===== src/rtl/stream_mux_rr_if.sv =====
// Stream selector channel bundle: N input lanes plus one registered output lane.
// The slave modport is the selector's view; the master modport drives it.
interface stream_mux_rr_if #(
    parameter int NR_CH = 4,
    parameter int SEL_W = 2,
    parameter int DW    = 8
);
    logic                  mode;
    logic [SEL_W-1:0]      s;
    logic [NR_CH-1:0]      in_valid;
    logic [NR_CH*DW-1:0]   in_data;
    logic [NR_CH-1:0]      in_ready;
    logic                  out_valid;
    logic [DW-1:0]         out_data;
    logic [SEL_W-1:0]      out_ch;
    logic                  out_ready;

    modport master (
        output mode, s, in_valid, in_data, out_ready,
        input  in_ready, out_valid, out_data, out_ch
    );

    modport slave (
        input  mode, s, in_valid, in_data, out_ready,
        output in_ready, out_valid, out_data, out_ch
    );
endinterface


===== src/rtl/stream_mux_rr.sv =====
// N-to-1 valid/ready stream selector with a registered output stage.
// Grants either the channel indexed by s (mode=0) or round-robin from rr_ptr (mode=1).
module stream_mux_rr #(
    parameter int NR_CH = 4,
    parameter int SEL_W = 2,
    parameter int DW    = 8
) (
    input  logic            clk,
    input  logic            rst,
    stream_mux_rr_if.slave  bus
);

    logic [SEL_W-1:0] rr_ptr;
    logic             out_valid_q;
    logic [DW-1:0]    out_data_q;
    logic [SEL_W-1:0] out_ch_q;

    logic             load;
    logic [SEL_W-1:0] g;
    logic             g_ok;
    logic [NR_CH-1:0] ready_c;
    logic             xfer;
    logic [DW-1:0]    data_sel;
    logic [SEL_W-1:0] ptr_nxt;
    int               t;

    always_comb begin
        load     = !out_valid_q || bus.out_ready;
        g        = '0;
        g_ok     = 1'b0;
        t        = 0;
        ready_c  = '0;
        xfer     = 1'b0;
        data_sel = '0;

        if (!bus.mode) begin
            g    = bus.s;
            g_ok = (int'(bus.s) < NR_CH);
        end else begin
            // Scan offsets 0..NR_CH-1 from the pointer; the first valid channel wins.
            for (int k = 0; k < NR_CH; k++) begin
                t = int'(rr_ptr) + k;
                if (t >= NR_CH) t = t - NR_CH;
                for (int c = 0; c < NR_CH; c++) begin
                    if (!g_ok && c == t && bus.in_valid[c]) begin
                        g    = SEL_W'(c);
                        g_ok = 1'b1;
                    end
                end
            end
        end

        for (int c = 0; c < NR_CH; c++) begin
            if (g_ok && SEL_W'(c) == g) begin
                ready_c[c] = load && !rst;
                xfer       = load && !rst && bus.in_valid[c];
                data_sel   = bus.in_data[c*DW +: DW];
            end
        end

        // Explicit wrap keeps the pointer inside 0..NR_CH-1 for non-power-of-two NR_CH.
        ptr_nxt = (int'(g) == NR_CH - 1) ? '0 : g + SEL_W'(1);
    end

    always_ff @(posedge clk) begin
        if (rst) begin
            out_valid_q <= 1'b0;
            out_data_q  <= '0;
            out_ch_q    <= '0;
            rr_ptr      <= '0;
        end else begin
            if (xfer) begin
                out_valid_q <= 1'b1;
                out_data_q  <= data_sel;
                out_ch_q    <= g;
                if (bus.mode) rr_ptr <= ptr_nxt;
            end else if (bus.out_ready) begin
                out_valid_q <= 1'b0;
            end
        end
    end

    assign bus.in_ready  = ready_c;
    assign bus.out_valid = out_valid_q;
    assign bus.out_data  = out_data_q;
    assign bus.out_ch    = out_ch_q;

endmodule

===== src/flat_wrapper.sv =====
// flat-port wrapper written by rule: the top's interface ports become plain ports
module stream_mux_rr_flat 
#(
    parameter int NR_CH = 4,
    parameter int SEL_W = 2,
    parameter int DW    = 8
)
  (clk, rst, bus_mode, bus_s, bus_in_valid, bus_in_data, bus_out_ready, bus_in_ready, bus_out_valid, bus_out_data, bus_out_ch);
  stream_mux_rr_if #(.NR_CH(NR_CH), .SEL_W(SEL_W), .DW(DW)) bus_i ();
  input  logic clk;
  input  logic rst;
  input wire logic [$bits(bus_i.mode)-1:0] bus_mode;
  input wire logic [$bits(bus_i.s)-1:0] bus_s;
  input wire logic [$bits(bus_i.in_valid)-1:0] bus_in_valid;
  input wire logic [$bits(bus_i.in_data)-1:0] bus_in_data;
  input wire logic [$bits(bus_i.out_ready)-1:0] bus_out_ready;
  output wire logic [$bits(bus_i.in_ready)-1:0] bus_in_ready;
  output wire logic [$bits(bus_i.out_valid)-1:0] bus_out_valid;
  output wire logic [$bits(bus_i.out_data)-1:0] bus_out_data;
  output wire logic [$bits(bus_i.out_ch)-1:0] bus_out_ch;
  assign bus_i.mode = bus_mode;
  assign bus_i.s = bus_s;
  assign bus_i.in_valid = bus_in_valid;
  assign bus_i.in_data = bus_in_data;
  assign bus_i.out_ready = bus_out_ready;
  assign bus_in_ready = bus_i.in_ready;
  assign bus_out_valid = bus_i.out_valid;
  assign bus_out_data = bus_i.out_data;
  assign bus_out_ch = bus_i.out_ch;
  stream_mux_rr #(.NR_CH(NR_CH), .SEL_W(SEL_W), .DW(DW)) u_core (.clk(clk), .rst(rst), .bus(bus_i));
endmodule

===== config.mk =====
export PLATFORM = ihp-sg13g2
export DESIGN_NAME = stream_mux_rr_flat
export DESIGN_NICKNAME = d
export VERILOG_FILES = /design/src/rtl/stream_mux_rr_if.sv /design/src/rtl/stream_mux_rr.sv /design/src/flat_wrapper.sv
export SDC_FILE = /design/constraint.sdc
export NUM_CORES = 1
export LEC_CHECK = 0
export ABC_AREA = 0
export BUFFER_PORTS_ARGS = -buffer_cell sg13g2_buf_2
export CELL_PAD_IN_SITES_DETAIL_PLACEMENT = 1
export CELL_PAD_IN_SITES_GLOBAL_PLACEMENT = 1
export CORE_UTILIZATION = 33
export CTS_CLUSTER_DIAMETER = 120
export DETAILED_ROUTE_END_ITERATION = 10
export GPL_TIMING_DRIVEN = 0
export PLACE_DENSITY = 0.87
export SETUP_SLACK_MARGIN = 0.2
export SKIP_LAST_GASP = 1
export SYNTH_ARGS = -nofsm -noshare
export SYNTH_HDL_FRONTEND = slang
export SYNTH_SLANG_ARGS = --single-unit

===== constraint.sdc =====
create_clock -name clk -period 1.6 [get_ports clk]
set_input_delay 0.32 -clock clk [delete_from_list [all_inputs] [get_ports clk]]
set_output_delay 0.32 -clock clk [all_outputs]
set_load 0.005 [all_outputs]

---- After elaboration in Yosys (flattened, before gate mapping) ----
Cells that the tools add are included.
storage, ports and cells
  output and inout bits ................... 15
  logic and storage cells ................. 168
  input bits .............................. 42
  bits in registers ....................... 13
cells by class
  $lt $le $gt $ge ......................... 4
  eq/ne operators ......................... 16
  mux-type cells .......................... 71
  reduce and logical (&&, ||, !) cells .... 65
  add/subtract/negate cells ............... 8
operator list
  kind                                                                     count
  3-bit by 32-bit == test with 1-bit output (first input constant)         8
  32-bit 2-to-1 mux                                                        8
  2-bit by 32-bit == test with 1-bit output (first input constant)         4
  32-bit logical NOT                                                       4
  32-bit by 4-bit >= comparator with 1-bit output (second input constant)  3
  32-bit by 4-bit subtractor with 32-bit output (second input constant)    3
  1-bit 2-to-1 mux                                                         43
  1-bit logical AND                                                        40
  2-bit 2-to-1 mux                                                         16
  8-bit 2-to-1 mux                                                         4
  1-bit logical NOT                                                        17
  2-bit by 2-bit adder with 3-bit output (second input constant)           2
  2-bit == test (first input constant)                                     2
  2-bit by 3-bit subtractor with 4-bit output (second input constant)      1
  2-bit by 1-bit adder with 3-bit output (second input constant)           1
  2-bit by 3-bit >= comparator with 1-bit output (second input constant)   1
  2-bit by 1-bit adder with 2-bit output (second input constant)           1
  1-bit by 2-bit == test with 1-bit output (first input constant)          1
  2-bit by 1-bit == test with 1-bit output (second input constant)         1
  2-bit logical NOT                                                        1
  2-bit AND reduction                                                      1
  2-bit nonzero test                                                       1
  1-bit logical OR                                                         1

---- Depth between registers and ports, before layout ----
Gate-level depths: netlist (run 1).
  depth in word-level cells ............... 89
  depth in mapped cells ................... 12
  mapped depth without buffers ............ 8

---- Worst setup path before layout (run 1) ----
OpenSTA, ideal clock, no wires.
  kind .................................... input to register
  from .................................... input bus_in_valid[2]
  to ...................................... register u_core.out_ch_q[1] (netlist: u_core.bus.out_ch[1])
  path buffers ............................ 4
  arrival ................................. 1.618 ns
  required time ........................... 1.478 ns
  library setup time ...................... 0.122 ns
  path slack .............................. -0.141 ns
  stages .................................. 11
  cells stage by stage .................... buf_1 -> a21oi_1 -> a221oi_1 -> a21o_1 -> buf_4 -> nand4_1 -> nand3_1 -> buf_2 -> buf_8 -> mux2_1 -> nor2b_1
on the way
  word-level cells in the longest chain between the ends .. 74
  elaborated cells on any way between the ends .. 96
  those cells by class .................... 3 x eq/ne; 47 x mux; 46 x reduce/logical
RTL lines
  element                          RTL line             RTL
  start, declared                  flat_wrapper.sv:14   input wire logic [$bits(bus_i.in_valid)-1:0] bus_in_valid;
  1-bit logical AND                stream_mux_rr.sv:45  if (!g_ok && c == t && bus.in_valid[c]) begin
  1-bit 2-to-1 mux                 stream_mux_rr.sv:45
  1-bit 2-to-1 mux                 stream_mux_rr.sv:36  if (!bus.mode) begin
  1-bit logical NOT                stream_mux_rr.sv:45
  1-bit logical AND (2 in series)  stream_mux_rr.sv:45
  1-bit 2-to-1 mux                 stream_mux_rr.sv:45
  1-bit 2-to-1 mux                 stream_mux_rr.sv:36
  1-bit logical NOT                stream_mux_rr.sv:45
  [... 53 more ...]                n/a
  1-bit 2-to-1 mux                 stream_mux_rr.sv:36
  1-bit logical NOT                stream_mux_rr.sv:45
  1-bit logical AND (2 in series)  stream_mux_rr.sv:45
  2-bit 2-to-1 mux                 stream_mux_rr.sv:45
  2-bit 2-to-1 mux                 stream_mux_rr.sv:36
  2-bit logical NOT                stream_mux_rr.sv:54  if (g_ok && SEL_W'(c) == g) begin
  1-bit logical AND                stream_mux_rr.sv:54
  1-bit 2-to-1 mux (4 in series)   stream_mux_rr.sv:54
  end signal, assigned             stream_mux_rr.sv:75  out_ch_q <= g;
  end, declared                    stream_mux_rr.sv:16  logic [SEL_W-1:0] out_ch_q;
Several ways; a longest one is shown, not always the timed one. The select of a mux whose other input is x is not followed.
A chain may end at the register's enable or synchronous reset.

---- Worst setup path in the final report (run 1) ----
  from .................................... register u_core.rr_ptr[1]
  to ...................................... register u_core.out_ch_q[1] (netlist: u_core.bus.out_ch[1])
on the way
  word-level cells in the longest chain between the ends .. 88
  elaborated cells on any way between the ends .. 141
  those cells by class .................... 7 x add/sub; 4 x order compare; 15 x eq/ne; 60 x mux; 55 x reduce/logical
RTL lines
  element                                                                                                        RTL line             RTL
  start, declared                                                                                                stream_mux_rr.sv:13  logic [SEL_W-1:0] rr_ptr;
  start signal, assigned                                                                                         stream_mux_rr.sv:76  if (bus.mode) rr_ptr <= ptr_nxt;
  2-bit by 3-bit subtractor with 4-bit output or 2-bit by 3-bit >= comparator with 1-bit output (tied branches)  stream_mux_rr.sv:43  if (t >= NR_CH) t = t - NR_CH;
  32-bit 2-to-1 mux                                                                                              stream_mux_rr.sv:43
  32-bit 2-to-1 mux                                                                                              stream_mux_rr.sv:36
  32-bit logical NOT                                                                                             stream_mux_rr.sv:45
  1-bit logical AND                                                                                              stream_mux_rr.sv:45
  1-bit 2-to-1 mux                                                                                               stream_mux_rr.sv:45
  1-bit 2-to-1 mux                                                                                               stream_mux_rr.sv:36
  1-bit logical NOT                                                                                              stream_mux_rr.sv:45
  [... 68 more ...]                                                                                              n/a
  1-bit 2-to-1 mux                                                                                               stream_mux_rr.sv:36
  1-bit logical NOT                                                                                              stream_mux_rr.sv:45
  1-bit logical AND (2 in series)                                                                                stream_mux_rr.sv:45
  2-bit 2-to-1 mux                                                                                               stream_mux_rr.sv:45
  2-bit 2-to-1 mux                                                                                               stream_mux_rr.sv:36
  2-bit logical NOT                                                                                              stream_mux_rr.sv:54
  1-bit logical AND                                                                                              stream_mux_rr.sv:54
  1-bit 2-to-1 mux (4 in series)                                                                                 stream_mux_rr.sv:54
Several ways; a longest one is shown, not always the timed one. The select of a mux whose other input is x is not followed.

==> metrics, run 1 <==
DR WL/cell=32.1 um; pre-CTS setup slack=-0.817 ns; Gate Count Post-Synth=151; die area=13100 sq um; R2R setup slack=-0.43 ns; Die X=114 um; Worst Clk Skew=0.0104 ns; first-pass GRT wire length=12.3 mm; Via density=6.08; Area Growth Syn to Fin=80.2%; RSZ-0062 raised after global routing=true; crit path max fanout=7; Sink Count=13; mapped cell area=2080 sq um; CTS tree=done; leakage power=133 nW; fmax=491 MHz; Setup-failing EPs final=17; GRT Metal3 Usage=11.6%; Crit Path Category=reg2reg; sequential fraction of the synthesis area=30.6%; total grt overflow=0; initial antenna violation count=0; Reg-to-Reg End=u_core.bus.out_ch[1]; status=finished, violations left; vias post-DR=1813; Final period util=127%; failing checks=setup timing; Slew HR=89.8%; proportion of layout cells with a drive suffix above 1=36.6%; Reg-to-Reg Start=u_core.rr_ptr[1]; CP Launch Type=register; n_diodes=0; post-route cell area=3760 sq um; cts hold-fix bufs=0; initial DRC count=115; Routed Antenna Nets=0; clock buffer depth=2; Syn Area/Cell=13.8 sq um; Slew Viols, Final=0; Hold Path Class=in2reg; crit path from=u_core.rr_ptr[1]; worst slew pin tran=0.255 ns; tapcells inserted=0; worst vdd ir=0.00313 V; Yosys cell types=28; drt pass-1 iters=4; worst r2r path cells=18; Core Util, Final=62.7%; I/O pin total=57; Worst Setup Slack, final=-0.435 ns; Non-Filler Instances=298; GR Layer Usage Metal4=0.147%; Yosys reg bits=13; Tot GR Track Use=8.68%; dpl cells=229; Detailed Place HPWL=5.26 mm; core footprint=5990 sq um; CTS root buffer=buf_4; Nets=341; CP endpoint kind=register; Row Count=20; fill cell count=444; Post-Route WL=9.55 mm; worst skew pair latency=0.19 ns; WP data arrival=2.10 ns; Die Y=114 um; Port-buffer cells=54; required time worst endpoint=1.67 ns; max-fanout violation count=0; largest net degree at the start of global routing=9; DP Area=2850 sq um; Max-cap violations=0; final worst path period need=2.03 ns; cts bufs inserted=3; Final Hold Viols=0; termination of the worst setup path=u_core.bus.out_ch[1]; routability cong.=0.491; worst hold path depth=2; Initial Utilization=34.8%; yosys warns=1; H-Tree Depth=1; power per cell area=334 nW/um^2; number of global-route vias before repair=1733; grt Metal2 use=24.5%; global route hottest layer=Metal2; DRC violations left=0; CTS clk-pin slew, worst paths=0.07 ns
## worst min path at each step
stage                                     from                    to  slack (ns)
after floorplan           u_core.bus.out_ch[0]  u_core.bus.out_ch[0]        0.27
after global placement    u_core.bus.out_ch[0]  u_core.bus.out_ch[0]        0.28
after detailed placement  u_core.bus.out_ch[0]  u_core.bus.out_ch[0]        0.29
after CTS                                  rst      u_core.rr_ptr[1]        0.30
after global routing                       rst      u_core.rr_ptr[1]        0.30
final                                      rst      u_core.rr_ptr[1]        0.31
## placed cells by master (no fill, tap or decap), drive strengths merged, types with 5 or more instances in the layout
master,instances
buf,145
nor2b,25
a21oi,19
tiehi,13
dfrbpq,13
a221oi,11
mux2,10
a22oi,9
o21ai,8
inv,6
nor2,6
nand2,5
## registers in the layout, indices dropped and copies added (netlist names)
name and flops:
u_core.bus.out_data 8, u_core.bus.out_ch 2, u_core.rr_ptr 2, u_core.bus.out_valid 1
## per-stage QoR
| step | hold WS [ns] | total power (W) | setup TNS, ns |
|---|---|---|---|
| 2_1_floorplan | 0.272 | 0.000730 | -0.285 |
| 6_report | 0.313 | 0.00125 | -6.36 |
| 3_3_place_gp | 0.281 | 0.000838 | -3.84 |
| 3_5_place_dp | 0.288 | 0.000861 | -9.69 |
| 4_1_cts | 0.304 | 0.00112 | -2.01 |
| 5_1_grt | 0.297 | 0.00132 | -8.54 |
## power breakdown
group          internal, W  switching [W]
Combinational     0.000337       0.000256
Sequential        0.000483      0.0000131
Clock            0.0000717      0.0000929
## layer usage
layer   up-vias  routed length [um]
Metal5        -                   0
Metal4        0                 743
Metal3       84                3460
Metal2      887                5340
Metal1      842                   -
## kinds of logic (layout without fill, tap and decap cells)
group / Yosys count / count (layout) / synth area share, %
compound gates: 51 / 51 / 26.5
xor+xnor: 1 / 1 / 0.696
buf+inv: 16 / 151 / 6.79
flops: 13 / 13 / 30.6
mux: 10 / 10 / 8.70
other cells: 1 / 13 / 0.348
simple gates: 59 / 59 / 26.4
## worst max-delay path, cell delays in order, from the launching register on
cell and delay, ns:
dfrbpq_1 0.20, buf_8 0.08, buf_16 0.07, buf_8 0.07
nor3_2 0.09, o21ai_1 0.09, buf_1 0.09, buf_1 0.06
buf_1 0.07, and2_2 0.10, buf_1 0.08, a221oi_1 0.19
o21ai_1 0.15, nand3_1 0.07, buf_2 0.10, buf_8 0.08
buf_1 0.08, mux2_1 0.17, nor2b_1 0.08
## layout make-up
class / count / area, sq um / share of cell area (%)
timing repair buffer: 131 / 1360 / 36.1
inverter: 5 / 27.2 / 0.725
multi-input combinational: 121 / 1370 / 36.5
sequential: 13 / 639 / 17.0
clock buffer: 3 / 43.5 / 1.16
tie: 13 / 94.3 / 2.51
clock inverter: 1 / 5.44 / 0.145
buffer: 11 / 220 / 5.85
## timing repair
item                       in CTS  in global routing
resized for setup              31                 24
setup buffers                  43                 22
pin swaps                      13                 18
setup endpoints to repair      17                 17
## synthesized netlist by cell type
master	n	area share, %
a21o_1	4	2.4
a21oi_1	19	8.3
a221oi_1	11	7.7
a22oi_1	9	4.7
and2_1	2	0.87
and3_1	3	1.8
buf_1	6	2.1
buf_2	2	0.87
buf_4	2	1.4
buf_8	1	1.1
dfrbpq_1	13	31
inv_1	5	1.3
mux2_1	10	8.7
nand2_1	5	1.7
nand2b_1	3	1.3
nand3_1	1	0.44
nand3b_1	2	1.2
nand4_1	2	1.0
nor2_1	5	1.7
nor2_2	1	0.52
nor2b_1	25	11
nor3_1	3	1.3
nor4_1	1	0.52
o21ai_1	8	3.5
or2_1	4	1.7
or3_1	2	1.2
tiehi	1	0.35
xnor2_1	1	0.70
No activity file was read; power rests on OpenSTA's default activity.
==> run 2, diff against run 1 <==
Settings changed: PLACE_DENSITY 0.87 to unset, PLACE_DENSITY_LB_ADDON set to 0.1.
==> run 2 against run 1 <==
The run still ends with setup timing unresolved. Core utilization decreased by 3.5 points. Wire length fell by 19%. Critical path type unchanged. Setup slack better by 0.21 ns. Hold slack got worse by 0.013 ns.
==> metrics, run 2 (synthesis results as in run 1) <==
Crit Path Category=reg2reg; Worst Setup Slack, final=-0.224 ns (+0.211 ns); worst r2r path cells=15 (-3); Setup-failing EPs final=16 (-1); worst hold path depth=2 (unchanged); worst vdd ir=0.00421 V (+35%); first-pass GRT wire length=11.1 mm (-9.4%); Post-Route WL=7.70 mm (-19%); Reg-to-Reg End=u_core.bus.out_data[5]; Die Y=114 um (unchanged); power per cell area=337 nW/um^2 (+0.82%); Slew HR=90.3% (+0.50 points); DR WL/cell=28.5 um (-11%); Slowest-stage cell, CP=dfrbpq_1; Die X=114 um (unchanged); required time worst endpoint=1.67 ns (about the same); initial antenna violation count=0 (unchanged); fmax=548 MHz (+12%); initial DRC count=89 (-23%); proportion of layout cells with a drive suffix above 1=38.5% (+1.9 points); Hold Path Class=reg2reg; fill cell count=441 (-0.68%); number of global-route vias before repair=1573 (-9.2%); CTS clk-pin slew, worst paths=0.06 ns (about the same); drt pass-1 iters=4 (unchanged); Final Hold Viols=0 (unchanged); Row Count=20 (unchanged); H-Tree Depth=1 (unchanged); CTS root buffer=buf_4; Area Growth Syn to Fin=70.2%; crit path max fanout=8 (+1); WP data arrival=1.89 ns (-0.21 ns); Reg-to-Reg Start=u_core.rr_ptr[1]; clock buffer depth=2 (unchanged); Detailed Place HPWL=5.50 mm (+4.6%); Initial Utilization=34.8% (unchanged); CP Buf/Inv Count=7 (-3); CTS tree=done; Core Util, Final=59.3% (-3.5 points); failing checks=setup timing; leakage power=151 nW (+14%); CP Launch Type=register; crit-path most repeated cell=buf_8; Via density=5.79 (-4.9%); routability cong.=0.568 (+15%); DRC violations left=0 (unchanged); cts bufs inserted=3 (unchanged); I/O pin total=57 (unchanged); RSZ-0062 raised after global routing=true; largest net degree at the start of global routing=9 (unchanged); Final period util=114% (-13 points); worst skew pair latency=0.18 ns (about the same); Port-buffer cells=54 (unchanged); worst hold endpoint=u_core.bus.out_ch[0]; Slew Viols, Final=0 (unchanged); worst slew pin tran=0.242 ns (-0.0126 ns); CP endpoint kind=register; core footprint=5990 sq um (unchanged); R2R setup slack=-0.22 ns (+0.21 ns); Nets=313 (-8.2%); final worst path period need=1.82 ns (-0.211 ns); n_diodes=0 (unchanged); CP peak stage delay=0.20 ns (about the same); Worst Clk Skew=0.00101 ns (-0.00943 ns); commonest non-fill, non-tap cell in the layout=buf_2; Tot GR Track Use=7.84% (-0.83 points); TNS Setup=-3.22 ns (+3.15 ns); total grt overflow=0 (unchanged); Worst path top cell family by delay=buffers and inverters; max-fanout violation count=0 (unchanged); max reg flops=8 (unchanged); most frequent cells in the layout=buf_2 (68), buf_1 (27), nor2b_1 (21); crit path cell chain=buf_8, buf_16, nand2_2, a21o_1, a221oi_1, buf_2, a21o_1, buf_8, nand4_1, nand3_1, buf_2, buf_8, buf_16, mux2_1, nor2b_1; Sink Count=13 (unchanged); vias post-DR=1562 (-14%); Worst Hold Launch=u_core.bus.out_ch[0]; Routed Antenna Nets=0 (unchanged); Max-cap violations=0 (unchanged); cts hold-fix bufs=0 (unchanged); die area=13100 sq um (unchanged); status=finished, violations left; tapcells inserted=0 (unchanged)
-- run 2: cell types whose count changed in the layout (fill, tap and decap cells not counted), sizes merged --
cell  change
buf      -28
-- run 2: worst max path at each step --
stage	endpoint	cells after the start	slack (ns)	from
after global placement	u_core.bus.out_data[3]	12	-0.34	bus_in_valid[1]
final	u_core.bus.out_data[5]	15	-0.22	u_core.rr_ptr[1]
after floorplan	u_core.bus.out_data[2]	11	-0.05	bus_in_valid[3]
after global routing	u_core.bus.out_data[5]	15	-0.33	u_core.rr_ptr[1]
after CTS	bus_in_ready[2]	11	-0.14	u_core.rr_ptr[1]
after detailed placement	u_core.bus.out_data[3]	15	-0.79	bus_in_valid[2]
-- run 2: worst min-delay path, cell delays in order (launching register included) --
cell and delay (ns):
dfrbpq_1 0.19, inv_1 0.03, a21oi_1 0.05
-- run 2: power by group --
group          switching [W]  internal, W
sequential         0.0000110     0.000483
combinational       0.000222     0.000320
clock              0.0000869    0.0000716
-- run 2: layout make-up --
type | count | area, sq um | area share, %
clock inverter | 1 | 5.44 | 0.153
timing repair buffer | 103 | 1160 | 32.7
inverter | 5 | 27.2 | 0.767
clock buffer | 3 | 43.5 | 1.23
tie | 13 | 94.3 | 2.66
multi-input combinational | 121 | 1360 | 38.3
buffer | 11 | 221 | 6.24
sequential | 13 | 637 | 17.9
-- run 2: through the flow --
step                hold slack, ns  total power [W]  area (sq um)  std cells  worst slack (ns)
finish                       0.300          0.00119          3550        270            -0.224
global route                 0.326          0.00125          3550        270            -0.330
CTS                          0.311          0.00114          3380        260            -0.143
detailed placement           0.293         0.000865          2850        229            -0.789
global placement             0.281         0.000836          2760        217            -0.335
floorplan                    0.272         0.000730          2270        163           -0.0477
-- run 2: metal layers --
layer	GRT usage (%)	wire, um
Metal5	0	0
Metal4	0	394
Metal3	11.6	3200
Metal2	20.8	4110
-- run 2: timing repair --
action                     4_1_cts  5_1_grt
pin swaps                       13        6
setup endpoints to repair       17       17
resized for setup               45        8
setup buffers                   27       10
==> run 3, diff against run 2 <==
Settings changed: GPL_TIMING_DRIVEN 0 to unset.
==> run 3 against run 2 <==
The flow still finishes with violations (setup timing). Wire length down 3.9%. Critical path depth down 3. Clock-buffer cell count unchanged. Setup slack better by 0.18 ns. Combinational power down 19%. Non-clock buffer count up 12. Via count up 3.2%. Power down 8.4%. Sequential share of layout area up 1.2 points. Hold slack worse by 0.0051 ns. Fmax up 11%. Final area down 5.8%.
==> metrics, run 3 (synthesis results as in run 1) <==
DRC violations left=0 (unchanged); CTS tree=done; Hold Path Class=reg2reg; Crit Path Category=reg2reg; WP data arrival=1.72 ns (-0.17 ns); Max-cap violations=0 (unchanged); worst skew pair latency=0.18 ns (about the same); dpl cells=257 (+12%); Detailed Place HPWL=5.87 mm (+6.7%); Slowest-stage cell, CP=dfrbpq_2; Slew HR=92.1% (+1.7 points); max-fanout violation count=0 (unchanged); clock buffer depth=2 (unchanged); Area Growth Syn to Fin=60.4%; Non-Filler Instances=282 (+4.4%); Die Y=114 um (unchanged); die area=13100 sq um (unchanged); most frequent cells in the layout=buf_2 (69), buf_1 (47), nor2b_1 (22); initial DRC count=120 (+35%); power per cell area=327 nW/um^2 (-2.8%); vias post-DR=1612 (+3.2%); tapcells inserted=0 (unchanged); Row Count=20 (unchanged); crit path max fanout=5 (-3); GRT Metal3 Usage=12.1% (+0.51 points); Die X=114 um (unchanged); fmax=607 MHz (+11%); CTS root buffer=buf_4; Port-buffer cells=56 (+3.7%); Routed Antenna Nets=0 (unchanged); proportion of layout cells with a drive suffix above 1=35.5% (-3.1 points); RSZ-0062 raised after global routing=true; core footprint=5990 sq um (unchanged); fill cell count=463 (+5.0%); Worst Setup Slack, final=-0.0480 ns (+0.176 ns); CP peak stage delay=0.22 ns (+0.02 ns); Nets=325 (+3.8%); leakage power=152 nW (+0.47%); Via density=5.72 (-1.2%); failing checks=setup timing; commonest non-fill, non-tap cell in the layout=buf_2; crit path cell chain=nor2_2, buf_1, a21o_1, o21ai_1, o21ai_1, buf_1, nand4_1, nand3_1, buf_4, buf_8, mux2_1, nor2b_1; H-Tree Depth=1 (unchanged); Tot GR Track Use=7.87% (+0.032 points); R2R setup slack=-0.05 ns (+0.18 ns); post-route cell area=3340 sq um (-5.8%); DP Area=3000 sq um (+5.4%); worst slew pin tran=0.199 ns (-0.0435 ns); status=finished, violations left; I/O pin total=57 (unchanged); CP endpoint kind=register; Final Hold Viols=0 (unchanged); first-pass GRT wire length=11.5 mm (+3.0%); required time worst endpoint=1.67 ns (about the same); Worst Clk Skew=0.00329 ns (+0.00227 ns); number of global-route vias before repair=1734 (+10%); initial antenna violation count=0 (unchanged); Post-Route WL=7.40 mm (-3.9%); Setup-failing EPs final=15 (-1); n_diodes=0 (unchanged); total grt overflow=0 (unchanged); Slew Viols, Final=0 (unchanged); DR WL/cell=26.3 um (-8.0%); Sink Count=13 (unchanged); Final period util=103% (-11 points); final worst path period need=1.65 ns (-0.176 ns); max reg flops=8 (unchanged); largest net degree at the start of global routing=9 (unchanged); drt pass-1 iters=4 (unchanged); cts bufs inserted=3 (unchanged); grt Metal2 use=19.7% (-1.1 points); routability cong.=0.590 (+4.0%); worst vdd ir=0.00257 V (-39%); CP Launch Type=register; global route hottest layer=Metal2; Initial Utilization=34.8% (unchanged); GR Layer Usage Metal4=0.589% (+0.59 points); CTS clk-pin slew, worst paths=0.05 ns (about the same)
## run 3: cell count changes in the layout (fill, tap and decap cells not counted), moves of 2 or more
cell      before  now
dfrbpq_1      13   11
buf_16         6    0
buf_8         12    5
buf_1         27   47
dfrbpq_2       0    2
buf_4          4    8
## run 3: worst paths after layout
kind,start,end,cells past startpoint
setup / recovery,u_core.rr_ptr[1],u_core.bus.out_data[3],12
hold / removal,u_core.bus.out_ch[0],u_core.bus.out_ch[0],2
setup reg to reg,u_core.rr_ptr[1],u_core.bus.out_data[3],12
hold reg to reg,u_core.bus.out_ch[0],u_core.bus.out_ch[0],2
## run 3: worst max-delay path: cells and delay by family (launching register included)
family / cells / cell delay [ns]
AND/OR/NAND/NOR: 4 / 0.41
buffers and inverters: 4 / 0.40
AO/OA/AOI/OAI: 3 / 0.34
flip-flops: 1 / 0.22
multiplexers: 1 / 0.16
## run 3: final cells by class
cell class	instances	area [sq um]	share of cell area, %
Clock buffer	3	43.5	1.30
Timing Repair Buffer	126	1160	34.6
Clock inverter	1	5.44	0.163
Multi-Input combinational cell	121	1370	41.0
Inverter	5	32.7	0.977
Sequential cell	13	640	19.2
Tie cell	13	94.3	2.82
## run 3: where the power goes
part	switching (W)	internal, W
logic	0.000198	0.000244
registers	0.0000167	0.000485
clock network	0.0000794	0.0000713
## run 3: through the flow
| step | total power [W] | setup TNS (ns) | setup WS [ns] | hold WS, ns | util, % |
|---|---|---|---|---|---|
| 2_1_floorplan | 0.000730 | -0.285 | -0.0477 | 0.272 | - |
| 3_3_place_gp | 0.000866 | -1.48 | -0.151 | 0.281 | 50.1 |
| 3_5_place_dp | 0.000881 | -2.86 | -0.251 | 0.286 | 50.1 |
| 4_1_cts | 0.00107 | -0.134 | -0.0483 | 0.302 | 54.4 |
| 5_1_grt | 0.00115 | -2.76 | -0.203 | 0.333 | 55.8 |
| 6_report | 0.00109 | -0.510 | -0.0480 | 0.295 | 55.8 |
## run 3: per-layer routing
metal | vias up | wire length [um]
Metal5 | - | 0
Metal4 | 0 | 217
Metal3 | 31 | 3150
Metal2 | 769 | 4030
Metal1 | 812 | -
## run 3: repair_timing
item | CTS | global route
gates resized for setup | 18 | 8
gates cloned | 0 | 0
hold buffers | 0 | 0
pin swaps | 12 | 8
endpoints found under the setup margin | 16 | 17
setup buffers | 17 | 4
